## config.mk

```make
export PLATFORM = asap7
export DESIGN_NAME = binary_lif_neuron
export DESIGN_NICKNAME = d
export VERILOG_FILES = /design/src/rtl/binary_lif_pkg.sv /design/src/rtl/binary_lif_param_check.sv /design/src/rtl/lif_refractory_counter.sv /design/src/rtl/binary_lif_neuron.sv
export SDC_FILE = /design/constraint.sdc
export NUM_CORES = 1
export LEC_CHECK = 0
export ABC_AREA = 1
export BUFFER_PORTS_ARGS = -buffer_cell BUFx4_ASAP7_75t_R
export CELL_PAD_IN_SITES_DETAIL_PLACEMENT = 1
export CELL_PAD_IN_SITES_GLOBAL_PLACEMENT = 2
export CORE_MARGIN = 0.75
export CORE_UTILIZATION = 35
export CORNER = TC
export DETAILED_ROUTE_END_ITERATION = 12
export HOLD_SLACK_MARGIN = 6.0
export PLACE_DENSITY = 0.71
export RECOVER_POWER = 50
export SLEW_MARGIN = 20
export SYNTH_ARGS = -nofsm -noshare
export SYNTH_HDL_FRONTEND = slang
export SYNTH_SLANG_ARGS = --single-unit
```

## constraint.sdc

```tcl
# times in ps, capacitances in fF
create_clock -name clk -period 310 [get_ports clk]
set_clock_uncertainty 20 [all_clocks]
set_input_delay 77.5 -clock clk [delete_from_list [all_inputs] [get_ports clk]]
set_output_delay 77.5 -clock clk [all_outputs]
set_load 5 [all_outputs]
```

## src/rtl/binary_lif_pkg.sv

```systemverilog
// Shared constants and the candidate-potential helper for the binary LIF neuron.
package binary_lif_pkg;

    localparam int DEFAULT_THRESHOLD  = 5;
    localparam int DEFAULT_WIDTH      = 8;
    localparam int DEFAULT_WEIGHT     = 1;
    localparam int DEFAULT_LEAK       = 1;
    localparam int DEFAULT_REFRACTORY = 0;

    // Widest membrane potential the helper can handle; the result is one bit wider.
    localparam int MAX_POT_W = 32;

    typedef logic [MAX_POT_W-1:0] pot_ext_t;
    typedef logic [MAX_POT_W:0]   cand_ext_t;

    // Candidate potential: integrate WEIGHT on a spike, otherwise leak with a floor at zero.
    // The extra top bit keeps P + WEIGHT from wrapping.
    function automatic cand_ext_t lif_next_potential(
        input pot_ext_t p,
        input logic     i,
        input pot_ext_t weight,
        input pot_ext_t leak
    );
        cand_ext_t cand;
        if (i) begin
            cand = {1'b0, p} + {1'b0, weight};
        end else if (p > leak) begin
            cand = {1'b0, p - leak};
        end else begin
            cand = {(MAX_POT_W + 1){1'b0}};
        end
        return cand;
    endfunction

endpackage

```

## src/rtl/binary_lif_param_check.sv

```systemverilog
// Elaboration-time parameter sanity checks for the binary LIF neuron.
module binary_lif_param_check #(
    parameter int THRESHOLD = 5,
    parameter int WIDTH     = 8,
    parameter int WEIGHT    = 1
);

    if (THRESHOLD < 1) begin : g_thr_zero
        $error("binary_lif_neuron: THRESHOLD must be at least 1");
    end

    if ((WIDTH < 1) || (WIDTH > 32)) begin : g_width_range
        $error("binary_lif_neuron: WIDTH must be between 1 and 32");
    end

    if (longint'(THRESHOLD) >= (64'sd1 <<< WIDTH)) begin : g_thr_big
        $error("binary_lif_neuron: THRESHOLD must be below 2**WIDTH");
    end

    if (WEIGHT < 1) begin : g_weight_zero
        $error("binary_lif_neuron: WEIGHT must be at least 1");
    end

    if (longint'(WEIGHT) >= (64'sd1 <<< WIDTH)) begin : g_weight_big
        $error("binary_lif_neuron: WEIGHT must be below 2**WIDTH");
    end

endmodule

```

## src/rtl/lif_refractory_counter.sv

```systemverilog
// Refractory down-counter: loads on a spike, counts down to zero, active while nonzero.
module lif_refractory_counter #(
    parameter int REFRACTORY = 1
) (
    input  logic clk,
    input  logic rst,
    input  logic load,
    output logic active
);

    localparam int CNT_W = (REFRACTORY > 0) ? $clog2(REFRACTORY + 1) : 1;

    logic [CNT_W-1:0] count_r;

    // Load the refractory length on a spike, then count down to idle.
    always_ff @(posedge clk) begin
        if (rst) begin
            count_r <= {CNT_W{1'b0}};
        end else if (load) begin
            count_r <= CNT_W'(REFRACTORY);
        end else if (count_r != {CNT_W{1'b0}}) begin
            count_r <= count_r - CNT_W'(1);
        end else begin
            count_r <= count_r;
        end
    end

    assign active = (count_r != {CNT_W{1'b0}});

endmodule

```

## src/rtl/binary_lif_neuron.sv

```systemverilog
// Binary-input, binary-output leaky integrate-and-fire neuron with optional refractory period.
module binary_lif_neuron
    import binary_lif_pkg::*;
#(
    parameter int THRESHOLD  = DEFAULT_THRESHOLD,
    parameter int WIDTH      = DEFAULT_WIDTH,
    parameter int WEIGHT     = DEFAULT_WEIGHT,
    parameter int LEAK       = DEFAULT_LEAK,
    parameter int REFRACTORY = DEFAULT_REFRACTORY
) (
    input  logic clk,
    input  logic rst,
    input  logic I,
    output logic S
);

    localparam cand_ext_t THRESH_EXT = cand_ext_t'(THRESHOLD);
    localparam pot_ext_t  WEIGHT_EXT = pot_ext_t'(WEIGHT);
    localparam pot_ext_t  LEAK_EXT   = pot_ext_t'(LEAK);

    logic [WIDTH-1:0] p_r;
    cand_ext_t        cand_s;
    logic             fire_s;
    logic             refr_active_s;

    binary_lif_param_check #(
        .THRESHOLD (THRESHOLD),
        .WIDTH     (WIDTH),
        .WEIGHT    (WEIGHT)
    ) u_param_check ();

    if (REFRACTORY > 0) begin : g_refr
        lif_refractory_counter #(
            .REFRACTORY (REFRACTORY)
        ) u_refr (
            .clk    (clk),
            .rst    (rst),
            .load   (fire_s),
            .active (refr_active_s)
        );
    end else begin : g_no_refr
        assign refr_active_s = 1'b0;
    end

    // Candidate potential and threshold decision; firing is suppressed while refractory.
    always_comb begin
        cand_s = lif_next_potential(pot_ext_t'(p_r), I, WEIGHT_EXT, LEAK_EXT);
        fire_s = 1'b0;
        if (!refr_active_s && (cand_s >= THRESH_EXT)) begin
            fire_s = 1'b1;
        end else begin
            fire_s = 1'b0;
        end
    end

    // Membrane potential and output spike registers; reset beats refractory beats firing.
    always_ff @(posedge clk) begin
        if (rst) begin
            p_r <= {WIDTH{1'b0}};
            S   <= 1'b0;
        end else if (refr_active_s) begin
            p_r <= {WIDTH{1'b0}};
            S   <= 1'b0;
        end else if (fire_s) begin
            p_r <= {WIDTH{1'b0}};
            S   <= 1'b1;
        end else begin
            p_r <= cand_s[WIDTH-1:0];
            S   <= 1'b0;
        end
    end

endmodule

```

======== Word-level counts from Yosys, hierarchy flattened ========
Cells that the tools add are included.
word-level totals
  RAM bits ................................ 0
  memories ................................ 0
  input bits .............................. 3
  memory bits (read-only) ................. 0
  bits in latches ......................... 0
  flip-flop bits (word level) ............. 9
cells by class
  magnitude comparators ................... 2
  equality and inequality tests ........... 0
  mux-type cells .......................... 4
  bitwise gates (word level) .............. 0
  shifts and indexed selects .............. 0
  divide/modulo/power cells ............... 0
  reduce and logical (&&, ||, !) cells .... 1
  $mul .................................... 0
  add/subtract/negate cells ............... 2
operators with widths
  cell                                                                    count
  32-bit 2-to-1 mux                                                       2
  33-bit by 3-bit >= comparator with 1-bit output, second input constant  1
  8-bit by 1-bit adder with 9-bit output, second input constant           1
  8-bit by 1-bit subtractor with 9-bit output, second input constant      1
  8-bit by 1-bit > comparator with 1-bit output, second input constant    1
  1-bit 2-to-1 mux                                                        2
  2-bit OR reduction                                                      1

======== Depth between registers and ports, before layout ========
Gate-level depths: netlist (run 1).
  depth after elaboration ................. 6
  depth in mapped cells ................... 10

======== Worst setup path before layout (run 1) ========
OpenSTA, ideal clock, no wires.
  path type ............................... in2reg
  from .................................... input port I
  to ...................................... register S
  arrival time ............................ 262.3 ps
  path slack .............................. 12.1 ps
  cell stages on the path ................. 9
  library setup time ...................... 15.6 ps
  cells stage by stage .................... BUFx3 -> INVx1 -> NOR2x1 -> NAND2x1 -> NAND2x1 -> NOR2x1 -> NOR2x1 -> NAND3x2 -> AND2x4
between the ends
  longest elaborated chain between the ends .. 4
ends and longest elaborated chain
  item                                             RTL line                 text
  start: declaration                               binary_lif_neuron.sv:13  input logic I,
  32-bit 2-to-1 mux                                binary_lif_pkg.sv:25     if (i) begin
  33-bit by 3-bit >= comparator with 1-bit output  binary_lif_neuron.sv:49  if (!refr_active_s && (cand_s >= THRESH_EXT)) begin
  1-bit 2-to-1 mux                                 binary_lif_neuron.sv:49
  1-bit 2-to-1 mux                                 binary_lif_neuron.sv:64  end else if (fire_s) begin
  end signal: assignment                           binary_lif_neuron.sv:63  S <= 1'b0;
  end signal: assignment                           binary_lif_neuron.sv:66  S <= 1'b1;
  end signal: assignment                           binary_lif_neuron.sv:69  S <= 1'b0;
  end: declaration                                 binary_lif_neuron.sv:14  output logic S
No other way between the ends.
A chain may end at the register's enable or synchronous reset.

======== Final worst setup path (run 1) ========
  from .................................... register p_r[2]
  to ...................................... register S
between the ends
  longest elaborated chain between the ends .. 6
  elaborated cells between the ends (all ways) .. 8
  those cells by class .................... 2 x add/sub; 2 x order compare; 4 x mux
ends and longest elaborated chain
  item                                                                                                                 RTL line                                    text
  start: declaration                                                                                                   binary_lif_neuron.sv:21                     logic [WIDTH-1:0] p_r;
  start signal: assignment                                                                                             binary_lif_neuron.sv:59                     p_r <= {WIDTH{1'b0}};
  start signal: assignment                                                                                             binary_lif_neuron.sv:62                     p_r <= {WIDTH{1'b0}};
  start signal: assignment                                                                                             binary_lif_neuron.sv:65                     p_r <= {WIDTH{1'b0}};
  8-bit by 1-bit subtractor with 9-bit output / 8-bit by 1-bit > comparator with 1-bit output (equally long branches)  binary_lif_pkg.sv:28, binary_lif_pkg.sv:27
  32-bit 2-to-1 mux                                                                                                    binary_lif_pkg.sv:27                        end else if (p > leak) begin
  32-bit 2-to-1 mux *                                                                                                  binary_lif_pkg.sv:25
  33-bit by 3-bit >= comparator with 1-bit output *                                                                    binary_lif_neuron.sv:49
  1-bit 2-to-1 mux *                                                                                                   binary_lif_neuron.sv:49
  1-bit 2-to-1 mux *                                                                                                   binary_lif_neuron.sv:64
Mark *: on every way between the ends. The rest lies on a longest branch, timed or not.

==> out/metrics.csv, run 1 <==
metric,value,unit
drt_wl_total,184,µm
synthesis.area,11.7,µm²
cp-end-kind,register,
io_pins,4,
tightest_slew,66.6,ps
initial_core_util,0.359,
clk_pin_slew_worst_paths,17,ps
slowest_delay,75,ps
viasPerCell,4.70,
regArea,2.64,µm²
firstDrtPassIters,2,
max_freq,3350,MHz
drt_iter0_drc,18,
grt_overflow_total,0,
start_kind,register,
clock_sink_count,9,
status,completed,
drt.antenna.violating_nets,0,
cp_common_cell,NOR2x2,
maxSlewViolCount,0,
port-buffer-count,3,
placed_cells,148,
cts_tree,done,
die_h,7.27,µm
critPathKind,reg2reg,
hold_viol,0,
yosys.area_share.simple,0.414,
grt_max_degree,7,
period_share,0.962,
place_congestion,0.484,
place_area,13.7,µm²
core,32.5,µm²
final_cell_mix,"BUFx3, NOR2x1, INVx1, NAND2x1, OAI21x1",
power.density,5990,nW/µm²
drv_cap,0,
wire_per_inst,1.19,µm
fin_area,14.3,µm²
grtUsagem3,0.106,
grt_pass1_wl,314,µm
synth_xor_xnor_area_share,0.0413,
rows,21,
holdBufCountCts,0,
seq_area_frac_synth,0.225,
crit_arrival,307,ps
grt_use_m4,0.00981,
final_common_cell,BUFx3,
vias,729,
rrSetupSlack,12,ps
total_power,0.0000859,W
nets,117,
grt_busiest_layer,M3,
clk_latency,38,ps
drive_above_1_share,0.327,
rsz0062_at_grt,false,
cts_max_path_buffers,2,
hold_depth,2,
dieWidth,7.27,µm
holdWs,40.7,ps
root_buffer,BUFx2,
grt_pass1_vias,739,
cts_inserted_buffers,3,
fill_cells,233,
r2r.worst_path.cells,8,
yosysWarnings,1,
cp_max_fo,5,
path_cells,NAND2x2 -> NOR2x2 -> AOI21x1 -> OAI21x1 -> NAND2x1 -> NOR2x2 -> NAND3x2 -> AND2x4,
synth.distinct_cells,19,
synth.avg_cell_area,0.125,µm²
multi_input_area,7.70,µm²
syn2layout_area_growth,23.0,%
grtUsagem2,0.105,
dp_hpwl,163,µm
layout_min_cycle_time,298,ps
htreeDepth,1,
synth_comb_area_leader,simple AND/OR/NAND/NOR gates,
peakVddDrop,1.70,mV
setup_viol,0,
slew_headroom,0.792,
synth_cells,93,
crit_required,319,ps
p_leak,11.1,nW
synth_seq_cells,9,
diodes,0,
slowest_stage,DFFHQNx2,
final_cells,155,
grt_use_total,0.0486,
die_area,52.9,µm²
synth-compound-area-share,0.205,
hold_class,in2reg,
yosys.area_share.adder,0,
drc_errors,0,
synthesized netlist by cell type:
cell	n	area, µm²
INVx2	1	0.0583
AND2x4	1	0.146
XOR2x2	3	0.481
AND3x1	1	0.0875
DFFHQNx1	9	2.62
AO21x1	2	0.175
OAI21x1	11	1.28
NAND2x1	11	0.962
BUFx3	2	0.175
BUFx6f	4	0.583
TIELOx1	1	0.0437
NAND2x2	4	0.583
NOR2x1	12	1.05
INVx1	11	0.481
NOR3x1	5	0.802
NAND3x2	1	0.292
NAND3x1	2	0.321
AOI21x1	8	0.933
NOR2x2	4	0.583
timing repair:
item | in CTS | in global routing
setup buffers | 0 | 3
gates resized for setup | 1 | 0
pin swaps | 0 | 3
endpoints found under the setup margin | 1 | 1
gates cloned | 0 | 0
registers in the layout (all words and copies together) (netlist names):
register and flops:
p_r 8, S 1
final cells by class:
cell class,count,share of cell area
Multi-Input combinational cell,65,0.537
Sequential cell,9,0.184
Timing Repair Buffer,18,0.121
Tap cell,42,0.0854
Inverter,12,0.0376
Clock buffer,4,0.0203
Tie cell,5,0.0152
path summary, 6_finish.rpt:
| kind | from | end |
|---|---|---|
| max reg2reg | p_r[2] | S |
| max | p_r[2] | S |
| min | rst | p_r[2] |
| min reg2reg | p_r[0] | p_r[0] |
report_power, final:
| group | internal, W | leakage (nW) | switching (W) |
|---|---|---|---|
| Combinational | 0.0000104 | 8.75 | 0.0000142 |
| Clock | 0.0000130 | 0.273 | 0.0000115 |
| Sequential | 0.0000349 | 2.09 | 0.00000179 |
| Total | 0.0000584 | 11.1 | 0.0000274 |
stage by stage:
step / utilization / TNS [ps] / setup slack (ps)
final: 0.442 / 0 / 11.7
after global routing: 0.442 / 0 / 0.780
after CTS: 0.432 / 0 / 0.311
after detailed placement: 0.423 / -6.04 / -6.04
after global placement: 0.423 / -2.28 / -2.28
after floorplan: - / 0 / 12.1
logic make-up after synthesis:
kind of cell           after synthesis
AND/OR/NAND/NOR                     41
AO/OA/AOI/OAI                       21
buffers and inverters               18
flip-flops                           9
XOR/XNOR                             3
other                                1
critical path, delay by kind of cell (launching register included):
family	cells	cell delay, ps
AOI/OAI and AO/OA	2	58
DFF	1	75
and+or+nand+nor	6	132
per-layer routing:
layer / wire, µm / vias up
M6: 0 / 0
M3: 97 / 13
M1: - / 323
M4: 4 / 4
M7: 0 / -
M2: 79 / 389
M5: 3 / 0
Power figures use the tool's default switching activity.
==> run 2, diff against run 1 <==
--- a/config.mk
+++ b/config.mk
@@ -10,11 +10,11 @@
 export CELL_PAD_IN_SITES_DETAIL_PLACEMENT = 1
 export CELL_PAD_IN_SITES_GLOBAL_PLACEMENT = 2
 export CORE_MARGIN = 0.75
-export CORE_UTILIZATION = 35
+export CORE_UTILIZATION = 39
 export CORNER = TC
 export DETAILED_ROUTE_END_ITERATION = 12
 export HOLD_SLACK_MARGIN = 6.0
-export PLACE_DENSITY = 0.71
+export PLACE_DENSITY = 0.77
 export RECOVER_POWER = 50
 export SLEW_MARGIN = 20
 export SYNTH_ARGS = -nofsm -noshare
==> out/metrics.csv, run 2 (same netlist as run 1, synthesis figures left out) <==
metric,value,unit,change
die_h,6.97,µm,-4.2%
io_pins,4,,unchanged
cts_max_path_buffers,2,,unchanged
crit_arrival,308,ps,about the same
placed_cells,146,,-1.4%
rr_startpoint,p_r[0],,
clock_sink_count,9,,unchanged
switching_share,0.322,,+0.00230
rrSetupSlack,12,ps,about the same
cp_max_fo,4,,-1
intPower,0.0000588,W,+0.59%
critPathKind,reg2reg,,
fin_ws,11.8,ps,+0.0972 ps
power_frac_clock,0.285,,about the same
vias,737,,+1.1%
drv_cap,0,,unchanged
drive_above_1_share,0.342,,+0.0147
seqPwrFrac,0.423,,-0.005
final_common_cell,BUFx3,,
die_area,48.6,µm²,-8.2%
cts_inserted_buffers,3,,unchanged
drt.antenna.violating_nets,0,,unchanged
initial_core_util,0.396,,+0.0366
status,completed,,
root_buffer,BUFx2,,
rows,20,,-4.8%
grt_pass1_wl,327,µm,+4.1%
port-buffer-count,3,,unchanged
drt_wl_total,196,µm,+6.5%
viasPerCell,4.79,,+1.8%
grt_pass1_vias,761,,+3.0%
dp_hpwl,165,µm,+1.2%
tightest_slew,49.5,ps,-17.1 ps
cts_tree,done,,
hold_start,rst,,
p_comb_frac,0.293,,+0.006
crit_required,319,ps,about the same
core,29.5,µm²,-9.3%
start_kind,register,,
grt_overflow_total,0,,unchanged
grt_max_degree,7,,unchanged
syn2layout_area_growth,23.4,%,
maxSlewViolCount,0,,unchanged
firstDrtPassIters,2,,unchanged
largest_reg_flops,8,,unchanged
reg_top3,"p_r (8), S (1)",,
wire_per_inst,1.27,µm,+7.2%
power_switching,0.0000279,W,+1.7%
max_freq,3350,MHz,about the same
period_share,0.962,,about the same
dieWidth,6.97,µm,-4.2%
top_register,p_r,,
slew_headroom,0.845,,+0.0534
dp_slack,-5.85,ps,+0.191 ps
peakVddDrop,1.90,mV,+12%
r2r.worst_path.cells,9,,+1
hold_viol,0,,unchanged
nets,118,,+0.85%
utilization,0.489,,+0.0466
reg2reg_to,S,,
rsz0062_at_grt,false,,
fill_cells,214,,-8.2%
cp-end-kind,register,,
place_congestion,0.499,,+3.2%
drt_iter0_drc,5,,-13
power.density,6020,nW/µm²,+0.63%
clk_pin_slew_worst_paths,17,ps,about the same
clk_latency,39,ps,about the same
total_power,0.0000867,W,+0.93%
diodes,0,,unchanged
holdPathEnd,p_r[0],,
final_cells,154,,-0.65%
grt_use_total,0.0556,,+0.00705
layout_min_cycle_time,298,ps,-0.0972 ps
fin_tns_setup,0,ps,unchanged
setup_viol,0,,unchanged
final_cell_mix,"BUFx3, NOR2x1, INVx1, NAND2x1, OAI21x1",,
drc_errors,0,,unchanged
hold_depth,2,,unchanged
p_leak,11.2,nW,+0.51%
htreeDepth,1,,unchanged
hold_class,in2reg,,
run 2: cell count changes in the layout (fill, tap and decap cells not counted), sizes merged:
cell / delta
BUF: +1
run 2: worst max-delay path by stage:
stage	start	cells after the start	endpoint	slack, ps
after floorplan	I	9	S	12
after global placement	p_r[2]	8	S	-3
after detailed placement	p_r[2]	8	S	-6
after CTS	p_r[2]	8	S	0.4
after global routing	p_r[0]	9	S	1
final	p_r[0]	9	S	12
run 2: critical path, stage by stage, from the launching register on:
cell,delay [ps]
DFFHQNx2,77
BUFx3,33
NOR3x1,19
NAND2x1,22
OAI21x1,17
NAND2x1,11
NAND2x1,20
NOR2x2,18
NAND3x2,23
AND2x4,25
run 2: power groups by stage:
stage          clock (W)  sequential (W)  combinational [W]
3_3_place_gp           0       0.0000377          0.0000240
5_1_grt        0.0000268       0.0000367          0.0000268
4_1_cts        0.0000251       0.0000367          0.0000242
6_report       0.0000247       0.0000366          0.0000254
2_1_floorplan          0       0.0000373          0.0000203
3_5_place_dp           0       0.0000377          0.0000240
run 2: through the flow:
step / hold slack (ps) / cell area [µm²]
detailed placement: 85.9 / 13.7
global route: 38.6 / 14.4
floorplan: 57.2 / 11.8
CTS: 41.5 / 14.0
global placement: 85.7 / 13.7
finish: 40.0 / 14.4
run 2: timing repair:
action	CTS	global route
gates resized for setup	1	1
hold buffers	0	0
setup buffers	0	4
pin swaps	2	2
setup endpoints to repair	1	1
run 2: metal layers:
layer  wire [µm]  GRT usage  vias up
M7             0          0        -
M6             0          0        0
M5             5     0.0293        0
M4            10    0.00942        5
M3           101      0.109       19
M2            79      0.124      388
M1             -          -      325
run 2: final cells by class:
cell class,count,area [µm²],share of cell area
tie,5,0.219,0.0152
sequential,9,2.65,0.184
clock buffer,4,0.292,0.0203
inverter,12,0.539,0.0375
tap,40,1.17,0.0811
multi-input combinational,65,7.70,0.535
timing repair buffer,19,1.82,0.127
==> run 3, diff against run 2 <==
--- a/config.mk
+++ b/config.mk
@@ -5,17 +5,17 @@
 export SDC_FILE = /design/constraint.sdc
 export NUM_CORES = 1
 export LEC_CHECK = 0
-export ABC_AREA = 1
 export BUFFER_PORTS_ARGS = -buffer_cell BUFx4_ASAP7_75t_R
-export CELL_PAD_IN_SITES_DETAIL_PLACEMENT = 1
+export CELL_PAD_IN_SITES_DETAIL_PLACEMENT = 0
 export CELL_PAD_IN_SITES_GLOBAL_PLACEMENT = 2
 export CORE_MARGIN = 0.75
-export CORE_UTILIZATION = 39
+export CORE_UTILIZATION = 38
 export CORNER = TC
 export DETAILED_ROUTE_END_ITERATION = 12
 export HOLD_SLACK_MARGIN = 6.0
 export PLACE_DENSITY = 0.77
 export RECOVER_POWER = 50
+export SKIP_LAST_GASP = 1
 export SLEW_MARGIN = 20
 export SYNTH_ARGS = -nofsm -noshare
 export SYNTH_HDL_FRONTEND = slang
==> out/metrics.csv, run 3 <==
metric,value,unit,change
synthTopCellsByArea,"DFFHQNx1, OR3x1, NAND2x1",,
yosysWarnings,1,,unchanged
seq_area_frac_synth,0.304,,+0.0785
synth-async-reset-ratio,0,,unchanged
drt.antenna.violating_nets,0,,unchanged
peakVddDrop,2.01,mV,+5.4%
initial_core_util,0.396,,about the same
slowest_stage,DFFHQNx1,,
synth_most_common_cell,DFFHQNx1,,
holdBufCountCts,0,,unchanged
hold_viol,0,,unchanged
clk_latency,39,ps,about the same
drv_cap,0,,unchanged
clock_sink_count,9,,unchanged
dp_hpwl,109,µm,-34%
yosysTopAreaCell,DFFHQNx1,,
power.density,7240,nW/µm²,+20%
hold_class,in2reg,,
firstDrtPassIters,3,,+1
synth.avg_cell_area,0.125,µm²,about the same
grt_pass1_wl,243,µm,-26%
grt_pass1_vias,579,,-24%
wire_per_inst,1.22,µm,-4.3%
rows,17,,-15%
final_cells,115,,-25%
cts_resized,0,,-1
cp-end-kind,register,,
setup_viol,0,,unchanged
reg_top3,"p_r (8), S (1)",,
synth_top_area_frac,0.304,,+0.0785
synth_common_cells,"DFFHQNx1, INVx1, OR3x1",,
grt_max_degree,9,,+2
diodes,0,,unchanged
synth_seq_cells,9,,unchanged
grtUsagem2,0.116,,-0.00779
grt_overflow_total,0,,unchanged
synthFlopType,DFFHQNx1,,
cts_max_path_buffers,2,,unchanged
root_buffer,BUFx2,,
p_leak,8.35,nW,-25%
cts_tree,done,,
drt_iter0_drc,16,,+11
syn2layout_area_growth,19.2,%,
core,21.8,µm²,-26%
fin_area,10.3,µm²,-28%
synth.distinct_cells,26,,+7
die_h,6.27,µm,-10%
critPathKind,reg2reg,,
start_kind,register,,
vias,605,,-18%
cp_max_fo,6,,+2
max_freq,3570,MHz,+6.4%
place_congestion,0.475,,-4.8%
grt_use_m4,0.0220,,+0.0126
grtUsagem3,0.0989,,-0.00986
placed_cells,111,,-24%
viasPerCell,5.26,,+9.9%
fin_tns_setup,0,ps,unchanged
final_common_cell,DFFHQNx1,,
fin_ws,29.6,ps,+17.8 ps
tightest_slew,60.8,ps,+11.3 ps
crit_required,320,ps,about the same
port-buffer-count,3,,unchanged
slowest_delay,76,ps,about the same
largest_reg_flops,8,,unchanged
grt_use_total,0.0545,,-0.00113
grt_busiest_layer,M2,,
slew_headroom,0.810,,-0.0354
drt_wl_total,140,µm,-29%
cpLargestDelayFamily,simple AND/OR/NAND/NOR gates,,
nets,85,,-28%
synthesis.area,8.65,µm²,-26%
path_cells,AND4x1 -> OR5x1 -> OA21x2 -> OA222x2 -> AND3x2,,
period_share,0.905,,-0.0575
crit_arrival,290,ps,-17 ps
maxSlewViolCount,0,,unchanged
dp_slack,14.2,ps,+20.1 ps
layout_min_cycle_time,280,ps,-17.8 ps
synth_cells,69,,-26%
clk_pin_slew_worst_paths,19,ps,about the same
dieWidth,6.27,µm,-10%
die_area,39.3,µm²,-19%
rsz0062_at_grt,false,,
place_area,10.0,µm²,-27%
htreeDepth,1,,unchanged
critPathBufInv,0,,-1
cts_inserted_buffers,3,,unchanged
final_cell_mix,"DFFHQNx1, INVx1, OR3x1, NAND2x1, TIELOx1",,
postCtsSetupBuffers,0,,unchanged
top_register,p_r,,
drive_above_1_share,0.346,,+0.00357
drc_errors,0,,unchanged
io_pins,4,,unchanged
status,completed,,
[run 3: cell count changes after synthesis, sizes merged, moves of 7 or more]
cell,change
NAND2,-9
NOR2,-14
OAI21,-11
OR3,+8
AOI21,-7
AND3,+7
[run 3: final timing paths]
check	endpoint	slack, ps	cells past startpoint	startpoint
hold reg to reg	S	72	3	p_r[7]
setup reg to reg	p_r[2]	30	5	p_r[2]
setup / recovery	p_r[2]	30	5	p_r[2]
hold / removal	S	32	2	rst
[run 3: layout make-up]
cell class,instances,area (µm²)
Clock buffer,4,0.292
Fill cell,126,11.5
Inverter,8,0.350
Multi-Input combinational cell,48,5.18
Sequential cell,9,2.62
Tap cell,34,0.991
Tie cell,5,0.219
Timing Repair Buffer,7,0.656
[run 3: routing by layer]
| metal | vias to the layer above | wire length (µm) |
|---|---|---|
| M7 | - | 0 |
| M6 | 0 | 0 |
| M5 | 0 | 5 |
| M4 | 5 | 11 |
| M3 | 20 | 67 |
| M2 | 317 | 56 |
| M1 | 263 | - |
[run 3: kinds of logic (layout without fill, tap and decap cells)]
kind of cell	Yosys count	in the layout	share of synthesized area
buffers and inverters	11	19	0.0911
other	1	5	0.00506
xor gates and xnor gates	3	3	0.0573
AOI/OAI and AO/OA	10	10	0.126
DFF	9	9	0.304
and+or+nand+nor	35	35	0.417
[run 3: power by group]
part	switching, W	internal, W
Sequential	0.00000166	0.0000348
Combinational	0.00000604	0.00000685
Clock	0.0000123	0.0000130
[run 3: per-stage QoR]
step            power, W  hold slack [ps]   util
6_report       0.0000746             31.6  0.473
4_1_cts        0.0000747             31.8  0.473
3_5_place_dp   0.0000504             75.7  0.460
2_1_floorplan  0.0000478             52.2      -
3_3_place_gp   0.0000506             77.5  0.460
5_1_grt        0.0000771             30.4  0.473
